[config.mk]
export PLATFORM = asap7
export DESIGN_NAME = prog_loader
export DESIGN_NICKNAME = d
export VERILOG_FILES = /design/src/rtl/prog_loader.sv
export SDC_FILE = /design/constraint.sdc
export NUM_CORES = 1
export LEC_CHECK = 0
export ABC_AREA = 1
export BUFFER_PORTS_ARGS = -buffer_cell BUFx2_ASAP7_75t_R
export CAP_MARGIN = 20
export CORE_MARGIN = 1.5
export CORE_UTILIZATION = 44
export CORNER = TC
export CTS_BUF_LIST = BUFx4_ASAP7_75t_R BUFx8_ASAP7_75t_R
export DETAILED_ROUTE_END_ITERATION = 10
export PLACE_DENSITY = 0.73
export SLEW_MARGIN = 20
export SYNTH_ARGS = -nofsm -noshare
export SYNTH_HDL_FRONTEND = slang
export SYNTH_SLANG_ARGS = --single-unit
[constraint.sdc]
# times in ps, capacitances in fF
create_clock -name CLK -period 570 [get_ports CLK]
set_clock_uncertainty 20 [all_clocks]
set_input_delay 85.5 -clock CLK [delete_from_list [all_inputs] [get_ports CLK]]
set_output_delay 85.5 -clock CLK [all_outputs]
set_load 2 [all_outputs]
[src/rtl/prog_loader.sv]
// Boot-time program loader: assembles big-endian 16-bit words from a byte stream,
// writes them to instruction memory from address 0, verifies an XOR checksum and releases the CPU.
module prog_loader #(
  parameter int unsigned ADDR_W = 8
) (
  input  logic              CLK,
  input  logic              RESET,
  input  logic              start,
  input  logic              in_valid,
  input  logic [7:0]        in_data,
  output logic              in_ready,
  output logic              imem_we,
  output logic [ADDR_W-1:0] imem_addr,
  output logic [15:0]       imem_wdata,
  output logic              cpu_run,
  output logic              busy,
  output logic              done,
  output logic              err,
  output logic [1:0]        err_code,
  output logic [ADDR_W:0]   words_loaded
);

  localparam int unsigned CNT_W    = ADDR_W + 1;
  localparam int unsigned CAPACITY = 1 << ADDR_W;

  localparam logic [1:0] ERR_NONE = 2'b00;
  localparam logic [1:0] ERR_LEN  = 2'b01;
  localparam logic [1:0] ERR_CSUM = 2'b10;

  typedef enum logic [2:0] {
    ST_IDLE,
    ST_LEN_HI,
    ST_LEN_LO,
    ST_DATA_HI,
    ST_DATA_LO,
    ST_CSUM,
    ST_DONE,
    ST_ERROR
  } state_t;

  state_t           state;
  state_t           stateNext;
  logic [7:0]       lenHi;
  logic [7:0]       dataHi;
  logic [7:0]       runXor;
  logic [CNT_W-1:0] wordTotal;

  logic             accept;
  logic [15:0]      lenWord;
  logic             lenTooBig;
  logic [CNT_W-1:0] wordsInc;
  logic             lastWord;

  // A start pulse always wins over a coincident byte, which is then dropped.
  assign accept    = in_valid && in_ready && !start;
  assign lenWord   = {lenHi, in_data};
  assign lenTooBig = 32'(lenWord) > CAPACITY;
  assign wordsInc  = words_loaded + CNT_W'(1);
  assign lastWord  = (wordsInc == wordTotal);

  always_comb begin
    stateNext = state;
    if (start) begin
      stateNext = ST_LEN_HI;
    end else if (accept) begin
      case (state)
        ST_LEN_HI:  stateNext = ST_LEN_LO;
        ST_LEN_LO: begin
          if (lenTooBig)              stateNext = ST_ERROR;
          else if (lenWord == 16'd0)  stateNext = ST_CSUM;
          else                        stateNext = ST_DATA_HI;
        end
        ST_DATA_HI: stateNext = ST_DATA_LO;
        ST_DATA_LO: stateNext = lastWord ? ST_CSUM : ST_DATA_HI;
        ST_CSUM:    stateNext = ((runXor ^ in_data) == 8'h00) ? ST_DONE : ST_ERROR;
        default:    stateNext = state;
      endcase
    end
  end

  // Status outputs are registered decodes of the next state so they line up with it.
  always_ff @(posedge CLK or negedge RESET) begin
    if (!RESET) begin
      state        <= ST_IDLE;
      in_ready     <= 1'b0;
      busy         <= 1'b0;
      cpu_run      <= 1'b0;
      done         <= 1'b0;
      err          <= 1'b0;
      err_code     <= ERR_NONE;
      imem_we      <= 1'b0;
      imem_addr    <= '0;
      imem_wdata   <= '0;
      words_loaded <= '0;
      lenHi        <= '0;
      dataHi       <= '0;
      runXor       <= '0;
      wordTotal    <= '0;
    end else begin
      state    <= stateNext;
      in_ready <= stateNext inside {ST_LEN_HI, ST_LEN_LO, ST_DATA_HI, ST_DATA_LO, ST_CSUM};
      busy     <= stateNext inside {ST_LEN_HI, ST_LEN_LO, ST_DATA_HI, ST_DATA_LO, ST_CSUM};
      cpu_run  <= (stateNext == ST_DONE);
      done     <= (stateNext == ST_DONE);
      err      <= (stateNext == ST_ERROR);
      imem_we  <= 1'b0;
      if (start) begin
        runXor       <= '0;
        words_loaded <= '0;
        err_code     <= ERR_NONE;
      end else if (accept) begin
        runXor <= runXor ^ in_data;
        case (state)
          ST_LEN_HI: lenHi <= in_data;
          ST_LEN_LO: begin
            wordTotal <= CNT_W'(lenWord);
            if (lenTooBig) err_code <= ERR_LEN;
          end
          ST_DATA_HI: dataHi <= in_data;
          ST_DATA_LO: begin
            imem_we      <= 1'b1;
            imem_addr    <= words_loaded[ADDR_W-1:0];
            imem_wdata   <= {dataHi, in_data};
            words_loaded <= wordsInc;
          end
          ST_CSUM: begin
            if ((runXor ^ in_data) != 8'h00) err_code <= ERR_CSUM;
          end
          default: ;
        endcase
      end
    end
  end

endmodule

==> results of run 1 <==
[final cells by class]
cell class	instances	area (sq um)
Tie cell	75	3.28
Fill cell	743	61.4
Timing Repair Buffer	59	4.86
Tap cell	84	2.45
Inverter	91	4.05
Sequential cell	75	28.4
Clock buffer	12	1.37
Clock inverter	4	0.292
Multi-Input combinational cell	253	26.1
[kinds of logic (layout without fill, tap and decap cells)]
family	count (synthesis)	count (layout)	share of synthesized area, %
AND/OR/NAND/NOR	135	135	21.5
AO/OA/AOI/OAI	101	101	17.3
flip-flops	75	75	47.2
other	1	75	0.0726
XOR/XNOR	17	17	4.55
buffers and inverters	111	166	9.41
[worst register-to-register path, delay by kind of cell, from the launching register on]
family	cells	stage delay [ps]
AOI/OAI and AO/OA	1	24
and+or+nand+nor	2	67
DFF	1	75
buffers and inverters	4	197
[how the worst max path moves through the flow]
stage | startpoint | endpoint | slack (ps) | cells after the start
2_1_floorplan | words_loaded[2] | busy | 216 | 10
3_3_place_gp | start | dataHi[6] | 159 | 8
3_5_place_dp | start | dataHi[2] | 153 | 8
4_1_cts | state[2] | imem_wdata[12] | 169 | 7
5_1_grt | state[2] | imem_addr[2] | 153 | 7
6_report | state[2] | imem_addr[2] | 170 | 7
[per-stage QoR]
stage	util [%]	total power [mW]	std cells
after detailed placement	51.8	0.351	634
after global routing	53.6	0.467	653
final	53.6	0.449	653
after global placement	51.8	0.349	634
after CTS	53.0	0.450	650
after floorplan	-	0.325	514
[layer usage]
layer	share of wire [%]	wire, um
M2	40	456
M3	48	547
M4	8.8	100
M5	3.0	34
M6	0	0
M7	0	0
[placed cells by master, fill, tap and decap left out, types with 2 or more instances in the layout]
cell type / synthesis / final
AND2x2: 8 / 8
AND3x1: 32 / 32
AND4x1: 4 / 4
AO21x1: 48 / 48
AO22x1: 9 / 9
AO32x1: 8 / 8
AOI21x1: 14 / 14
BUFx16f: 0 / 2
BUFx2: 17 / 53
BUFx3: 1 / 4
BUFx4: 0 / 10
BUFx8: 0 / 2
DFFASRHQNx1: 75 / 75
INVx1: 87 / 87
INVx2: 3 / 4
INVx3: 1 / 3
NAND2x1: 28 / 28
NAND2x2: 2 / 2
NAND3x1: 9 / 9
NOR2x1: 42 / 42
NOR2x2: 3 / 3
NOR3x1: 2 / 2
OA21x2: 7 / 7
OAI21x1: 14 / 14
OR3x1: 2 / 2
OR4x1: 2 / 2
TIEHIx1: 1 / 75
XNOR2x2: 3 / 3
XOR2x2: 13 / 13
[report_power, final]
group	switching [mW]	internal (mW)	total [mW]
Combinational	0.0823	0.0736	0.156
Sequential	0.0289	0.165	0.193
Clock	0.0542	0.0457	0.100
Total	0.165	0.284	0.449
[registers in the layout, summed over array words and instances (netlist names)]
name,flops
lenHi,8
words_loaded,9
state,3
imem_addr,8
dataHi,8
done,1
wordTotal,9
busy,1
runXor,8
err_code,2
err,1
imem_wdata,16
imem_we,1
[repair_timing]
action                     in CTS  in global routing
hold endpoints to repair        0                  7
setup endpoints to repair       0                  0
hold buffers                    0                  1
==> results.cfg, run 1 <==
[hold_path]
hold_path.class = primary input to asynchronous set/reset pin

[sta]
max_freq_ghz = 2.50
rsz0062_at_grt = false
setup_slack_ps = 170
finalHoldViolCount = 0
setup_tns_ps = 0
timing.hold.ws_ps = 10.2
finalCriticalPeriod_ps = 400
fin_crit_sh_pct = 70.1
tightest_slew_ps = 166
maxSlewHeadroom_pct = 48.1
drv_slew = 0
finalSetupViolCount = 0

[grt]
globalRoute.totalOverflow = 0
grt_max_degree = 55
busiest_layer = M2
first_global_vias = 3772
m4_usage_pct = 2.22
gr-usage-m2_pct = 15.8
grt_use_m3_pct = 12.8
grt_pass1_wl_um = 1860
grt_usage_pct = 6.75

[die]
die_x_um = 14.7
fp.coreArea_sq_um = 132
start_util_pct = 45.6
ios = 53
placementRows = 42
die_area_sq_um = 216
fp.dieH_um = 14.7

[place]
port-buffer-count = 52
gp_congestion = 0.520
hpwl_um = 849
placed_cell_area_sq_um = 68.5
dp_worst_setup_slack_ps = 153

[layout]
final_design_area_no_fill_sq_um = 70.9
syn2layout_area_growth_pct = 17.6
nets = 576
n_antenna_cell = 0
drive_above_1_share_pct = 20.6

[job]
drv_cap = 0

[clock_tree]
clk_pin_slew_worst_paths_ps = 24
cts_buffers = 9
cts_tree = done
cts_setup_buffers = 0
clk_path_buf_depth = 2
cts-root-buf = BUFx4
ctsHtreeMaxLevel = 3
cts.repair.resized = 0
clk_latency_ps = 63
cts.sinks = 75

[detailed_routing]
drt_pass1_iterations = 3
vias = 4067
via_per_inst = 6.23
drt-total-wl_um = 1140
drcViolationCount = 0
drt_iter0_markers = 99
ant_nets = 0
wl_per_cell_um = 1.74

[critical_path]
worst_ep_arrival_time_ps = 426
required_ps = 596
startpoint_type = flip-flop
r2r-start = state[2]
crit_family = buffers and inverters
path_class = flip-flop to flip-flop
crit_chain = INVx1 > AND3x1 > BUFx3 > AND2x2 > INVx1 > BUFx3 > AO21x1
endpoint_kind = flip-flop
critical_path_buf_inv_count = 4
critPathSlowestCell = INVx1
cpPeakStageDelay_ps = 80
ff2ff_setup_slack_ps = 170
reg2reg_depth = 7
cp_max_fo = 24
timing.rr.end = imem_addr[2]

[synth]
yosys.cell_count.top_type = INVx1
synth-seq-cells = 75
synth_area_leaders = DFFASRHQNx1 (47%), AO21x1 (7.0%), INVx1 (6.3%)
synth_cell_types = 30
synth_seq_area_share_pct = 47.2
async_flop_share_pct = 100
yosysTopAreaCell = DFFASRHQNx1
synth_flop_cell = DFFASRHQNx1
synthTopCellsByCount = INVx1 (87), DFFASRHQNx1 (75), AO21x1 (48)
netlist_area_sq_um = 60.3
yosysWarnings = 1
syn_inst = 440
synth.avg_cell_area_sq_um = 0.137
synth_top_area_share_pct = 47.2

[pwr]
p_leak_nw = 48.6
powerDensity_mw_per_mm2 = 6340
vdd_drop_max_mv = 1.52

[status]
status = complete, no violations
No activity file was read; power rests on OpenSTA's default activity.
==> inputs of run 2 (changes only) <==
- ABC_AREA: 1 -> 0
- PLACE_DENSITY: 0.73 -> 0.75
- clock period: 570 -> 360 ps (I/O delays scaled with it)
==> run 2 against run 1 <==
Sequential cell count unchanged. Synthesized cell count down 7.7%. Total power up 79%. Largest cell class unchanged. Highest routed layer unchanged.
==> results.cfg, run 2 <==
[status]
status = complete, no violations

[clock_tree]
clk_latency_ps = 64
cts.sinks = 75
ctsHtreeMaxLevel = 3
cts-root-buf = BUFx4
clk_path_buf_depth = 2
cts_setup_buffers = 0
cts_buffers = 9
cts_tree = done
clk_pin_slew_worst_paths_ps = 25

[layout]
n_antenna_cell = 0
final_design_area_no_fill_sq_um = 69.3
final_cell_mix = DFFASRHQNx1 (75), TIEHIx1 (75), BUFx2 (56)
nets = 546
drive_above_1_share_pct = 31.9
syn2layout_area_growth_pct = 18.2
regMostFlops = imem_wdata
top_regs = imem_wdata: 16 flops, wordTotal: 9 flops, words_loaded: 9 flops
largest_reg_flops = 16

[critical_path]
cp_max_fo = 8
cpPeakStageDelay_ps = 64
endpoint_kind = flip-flop
crit_chain = OR4x2 > OR3x2 > XNOR2x1 > AOI221x1 > AO31x2 > OR2x2 > OA31x2
path_class = flip-flop to flip-flop
required_ps = 387
crit_family = simple AND/OR/NAND/NOR gates
startpoint_type = flip-flop
critPathSlowestCell = DFFASRHQNx1
worst_ep_arrival_time_ps = 375
critical_path_buf_inv_count = 0

[die]
ios = 53
fp.dieH_um = 14.5
placementRows = 42
die_x_um = 14.5
fp.coreArea_sq_um = 130
start_util_pct = 44.9
die_area_sq_um = 211

[sta]
setup_slack_ps = 11.9
finalSetupViolCount = 0
finalHoldViolCount = 0
max_freq_ghz = 2.87
maxSlewHeadroom_pct = 53.5
drv_slew = 0
setup_tns_ps = 0
finalCriticalPeriod_ps = 348
rsz0062_at_grt = false
tightest_slew_ps = 149
fin_crit_sh_pct = 96.7

[grt]
globalRoute.totalOverflow = 0
grt_usage_pct = 6.89
grt_max_degree = 76
first_global_vias = 3718
grt_pass1_wl_um = 1870

[hold_path]
hold_path.class = primary input to flip-flop

[synth]
synth_flop_cell = DFFASRHQNx1
yosysTopAreaCell = DFFASRHQNx1
async_flop_share_pct = 100
synth_area_leaders = DFFASRHQNx1 (48%), OA21x2 (6.4%), AO21x1 (6.0%)
synth_seq_area_share_pct = 48.5
synth-seq-cells = 75
netlist_area_sq_um = 58.6
yosys.cell_count.top_type = DFFASRHQNx1
synth_top_area_share_pct = 48.5
synth_cell_types = 32
synthTopCellsByCount = DFFASRHQNx1 (75), INVx1 (50), AO21x1 (40)
yosysWarnings = 1
synth.avg_cell_area_sq_um = 0.144
syn_inst = 406

[place]
hpwl_um = 852
dp_worst_setup_slack_ps = 12.1
port-buffer-count = 52
placed_cell_area_sq_um = 67.3
gp_congestion = 0.529

[detailed_routing]
drcViolationCount = 0
ant_nets = 0
drt-total-wl_um = 1180
via_per_inst = 6.53
drt_pass1_iterations = 4
vias = 4068
wl_per_cell_um = 1.89
drt_iter0_markers = 73

[pwr]
p_leak_nw = 49.0
powerDensity_mw_per_mm2 = 11600
vdd_drop_max_mv = 2.88

[job]
drv_cap = 0
[run 2: path summary, 6_finish.rpt]
path,from,to,slack (ps),cells after the start
setup reg to reg,words_loaded[3],busy,12,7
min in group asynchronous,RESET,words_loaded[7],8,3
hold reg to reg,err_code[1],err_code[1],37,1
hold / removal,in_data[3],wordTotal[3],5,2
setup / recovery,words_loaded[3],busy,12,7
max in group asynchronous,RESET,imem_wdata[5],264,3
[run 2: cell type report]
| cell class | instances | area (sq um) |
|---|---|---|
| tap | 84 | 2.45 |
| clock buffer | 11 | 1.20 |
| sequential | 75 | 28.4 |
| fill | 663 | 61.1 |
| inverter | 51 | 2.25 |
| multi-input combinational | 243 | 25.1 |
| tie | 75 | 3.28 |
| clock inverter | 5 | 0.452 |
| timing repair buffer | 79 | 6.15 |
[run 2: what timing repair did]
action	CTS	global route
hold buffers	1	3
gates resized for setup	0	1
endpoints found under the hold margin	18	3
endpoints found under the setup margin	0	1
[run 2: through the flow]
| stage | hold WS (ps) | utilization, % | total power [mW] | cells |
|---|---|---|---|---|
| 2_1_floorplan | 12.8 | - | 0.589 | 480 |
| 4_1_cts | 0.964 | 52.9 | 0.807 | 620 |
| 5_1_grt | 0.450 | 53.1 | 0.832 | 623 |
| 6_report | 5.38 | 53.1 | 0.803 | 623 |
| 3_5_place_dp | 37.5 | 51.6 | 0.650 | 603 |
| 3_3_place_gp | 37.1 | 51.6 | 0.644 | 603 |
[run 2: logic make-up (layout without fill, tap and decap cells)]
logic type      Yosys count  in the layout  synth area share (%)
flops                    75             75                  48.5
xor+xnor                 20             20                  5.52
compound gates          104            104                  18.5
simple gates            119            119                  18.7
other cells               1             75                0.0746
buf+inv                  87            146                  8.68
[run 2: layer usage]
metal / vias to the layer above / GRT usage [%] / wire length (um) / part of all wire [%]
M1: 1499 / - / - / -
M2: 2273 / 15.5 / 442 / 38
M3: 257 / 14.1 / 593 / 50
M4: 39 / 1.81 / 108 / 9.2
M5: 0 / 2.15 / 31 / 2.6
M6: 0 / 0 / 0 / 0
M7: - / 0 / 0 / 0
[run 2: where the power goes]
part	leakage (nW)	total, mW	switching [mW]	internal (mW)
logic	34.9	0.286	0.132	0.154
clock network	1.97	0.159	0.0931	0.0662
registers	12.2	0.358	0.0539	0.304
[run 2: worst reg2reg max path, stage delays in order, from the launching register on]
cell and delay, ps:
DFFASRHQNx1 64, OR4x2 64, OR3x2 48, XNOR2x1 24, AOI221x1 26, AO31x2 33, OR2x2 25, OA31x2 28
==> inputs of run 3 (changes only) <==
- CORE_UTILIZATION: 44 -> 55
- PLACE_DENSITY: 0.75 -> 0.88
==> run 3 against run 2 <==
Sequential power hardly changed. Critical path depth stayed put. Non-clock buffer count is 4 higher. Final area is 0.61% higher. Sequential cell count stayed put. Combinational power hardly changed. Register-to-register slack hardly changed. Via count hardly changed. Cell count is 0.96% lower. Critical path type unchanged. Largest cell class unchanged.
==> results.cfg, run 3 (synthesis gave the netlist of run 2 again) <==
[layout]
top_regs = imem_wdata: 16 flops, wordTotal: 9 flops, words_loaded: 9 flops
final_cell_mix = DFFASRHQNx1 (75), TIEHIx1 (75), BUFx2 (61)
nets = 550
regMostFlops = imem_wdata
drive_above_1_share_pct = 32.4
syn2layout_area_growth_pct = 18.9
n_antenna_cell = 0
largest_reg_flops = 16
fillerInstances = 515

[sta]
finalSetupViolCount = 0
max_freq_ghz = 2.87
drv_slew = 0
timing.hold.ws_ps = 4.32
fin_crit_sh_pct = 96.9
tightest_slew_ps = 110
rsz0062_at_grt = false
setup_tns_ps = 0
maxSlewHeadroom_pct = 65.8
finalHoldViolCount = 0
finalCriticalPeriod_ps = 349

[grt]
gr-usage-m2_pct = 17.3
busiest_layer = M2
grt_max_degree = 54
globalRoute.totalOverflow = 0
first_global_vias = 3743
grt_pass1_wl_um = 1830
grt_use_m3_pct = 16.7
m4_usage_pct = 2.48
grt_usage_pct = 7.96

[critical_path]
crit_chain = OR4x2 > OR3x2 > XNOR2x1 > AOI221x1 > AO31x2 > OR2x2 > OA31x2
critPathSlowestCell = DFFASRHQNx1
required_ps = 386
critical_path_buf_inv_count = 0
cp_max_fo = 7
endpoint_kind = flip-flop
crit_family = simple AND/OR/NAND/NOR gates
cpPeakStageDelay_ps = 65
startpoint_type = flip-flop
path_class = flip-flop to flip-flop
worst_ep_arrival_time_ps = 375

[pwr]
swShare_pct = 35.2
pwr-share-seq_pct = 44.4
powerDensity_mw_per_mm2 = 11600
p_leak_nw = 49.2
p_int_mw = 0.523
power.switching_mw = 0.284
vdd_drop_max_mv = 4.81
power.share.clock_pct = 19.9
p_comb_share_pct = 35.7

[clock_tree]
clk_latency_ps = 65
ctsHtreeMaxLevel = 3
cts_setup_buffers = 0
clk_pin_slew_worst_paths_ps = 26
cts-root-buf = BUFx4
clk_path_buf_depth = 2
cts_buffers = 9
cts.sinks = 75
cts_tree = done

[hold_path]
hold_path.class = primary input to flip-flop

[die]
start_util_pct = 57.2
die_area_sq_um = 178
ios = 53
fp.dieH_um = 13.3
placementRows = 37
die_x_um = 13.3
fp.coreArea_sq_um = 102

[detailed_routing]
via_per_inst = 6.59
vias = 4069
ant_nets = 0
drt_pass1_iterations = 4
drt_iter0_markers = 96
wl_per_cell_um = 1.85
drcViolationCount = 0
drt-total-wl_um = 1140

[place]
port-buffer-count = 52
hpwl_um = 838
gp_congestion = 0.544

[job]
drv_cap = 0

[status]
status = complete, no violations
-- run 3: through the flow --
| stage | instance area (sq um) | utilization, % | setup WS, ps | instances | power [mW] |
|---|---|---|---|---|---|
| floorplan | 61.9 | - | 7.55 | 480 | 0.589 |
| global placement | 67.0 | 65.3 | 20.6 | 592 | 0.643 |
| detailed placement | 67.0 | 65.3 | 14.6 | 592 | 0.649 |
| CTS | 69.3 | 67.6 | 5.91 | 611 | 0.808 |
| global route | 69.7 | 68.0 | 3.77 | 617 | 0.834 |
| finish | 69.7 | 68.0 | 11.2 | 617 | 0.807 |
-- run 3: final cells by class --
class	count	area, sq um	share of cell area [%]
multi-input combinational	243	25.1	36.0
clock inverter	6	0.991	1.42
clock buffer	10	1.09	1.57
tap	74	2.16	3.10
tie	75	3.28	4.71
inverter	51	2.25	3.22
sequential	75	28.4	40.8
timing repair buffer	83	6.43	9.22
-- run 3: timing repair --
action | 4_1_cts | 5_1_grt
resized for setup | 0 | 1
setup endpoints to repair | 0 | 1
hold buffers | 3 | 6
endpoints found under the hold margin | 23 | 8
-- run 3: worst reg2reg max path: stages, from the launching register on --
cell and delay (ps):
DFFASRHQNx1 65, OR4x2 62, OR3x2 48, XNOR2x1 25, AOI221x1 25, AO31x2 33
OR2x2 25, OA31x2 28
-- run 3: worst paths after layout --
kind | depth (start not counted) | slack (ps) | start | endpoint
min in group asynchronous | 4 | 12 | RESET | state[2]
worst max-delay path | 7 | 11 | words_loaded[3] | busy
worst min register to register | 1 | 36 | err_code[1] | err_code[1]
worst min-delay path | 2 | 4 | in_data[6] | wordTotal[6]
worst max register to register | 7 | 11 | words_loaded[3] | busy
max in group asynchronous | 4 | 263 | RESET | imem_wdata[15]
-- run 3: routing by layer --
layer / routed length [um] / part of all wire, % / vias up
M6: 0 / 0 / 0
M5: 29 / 2.5 / 0
M4: 124 / 11 / 37
M7: 0 / 0 / -
M1: - / - / 1507
M2: 400 / 35 / 2246
M3: 588 / 51 / 279
-- run 3: power groups by stage --
stage	logic [mW]	clock network [mW]	registers, mW
after floorplan	0.232	0	0.356
after CTS	0.288	0.162	0.358
final	0.288	0.161	0.358
after global routing	0.302	0.170	0.362
after detailed placement	0.285	0	0.364
after global placement	0.280	0	0.363
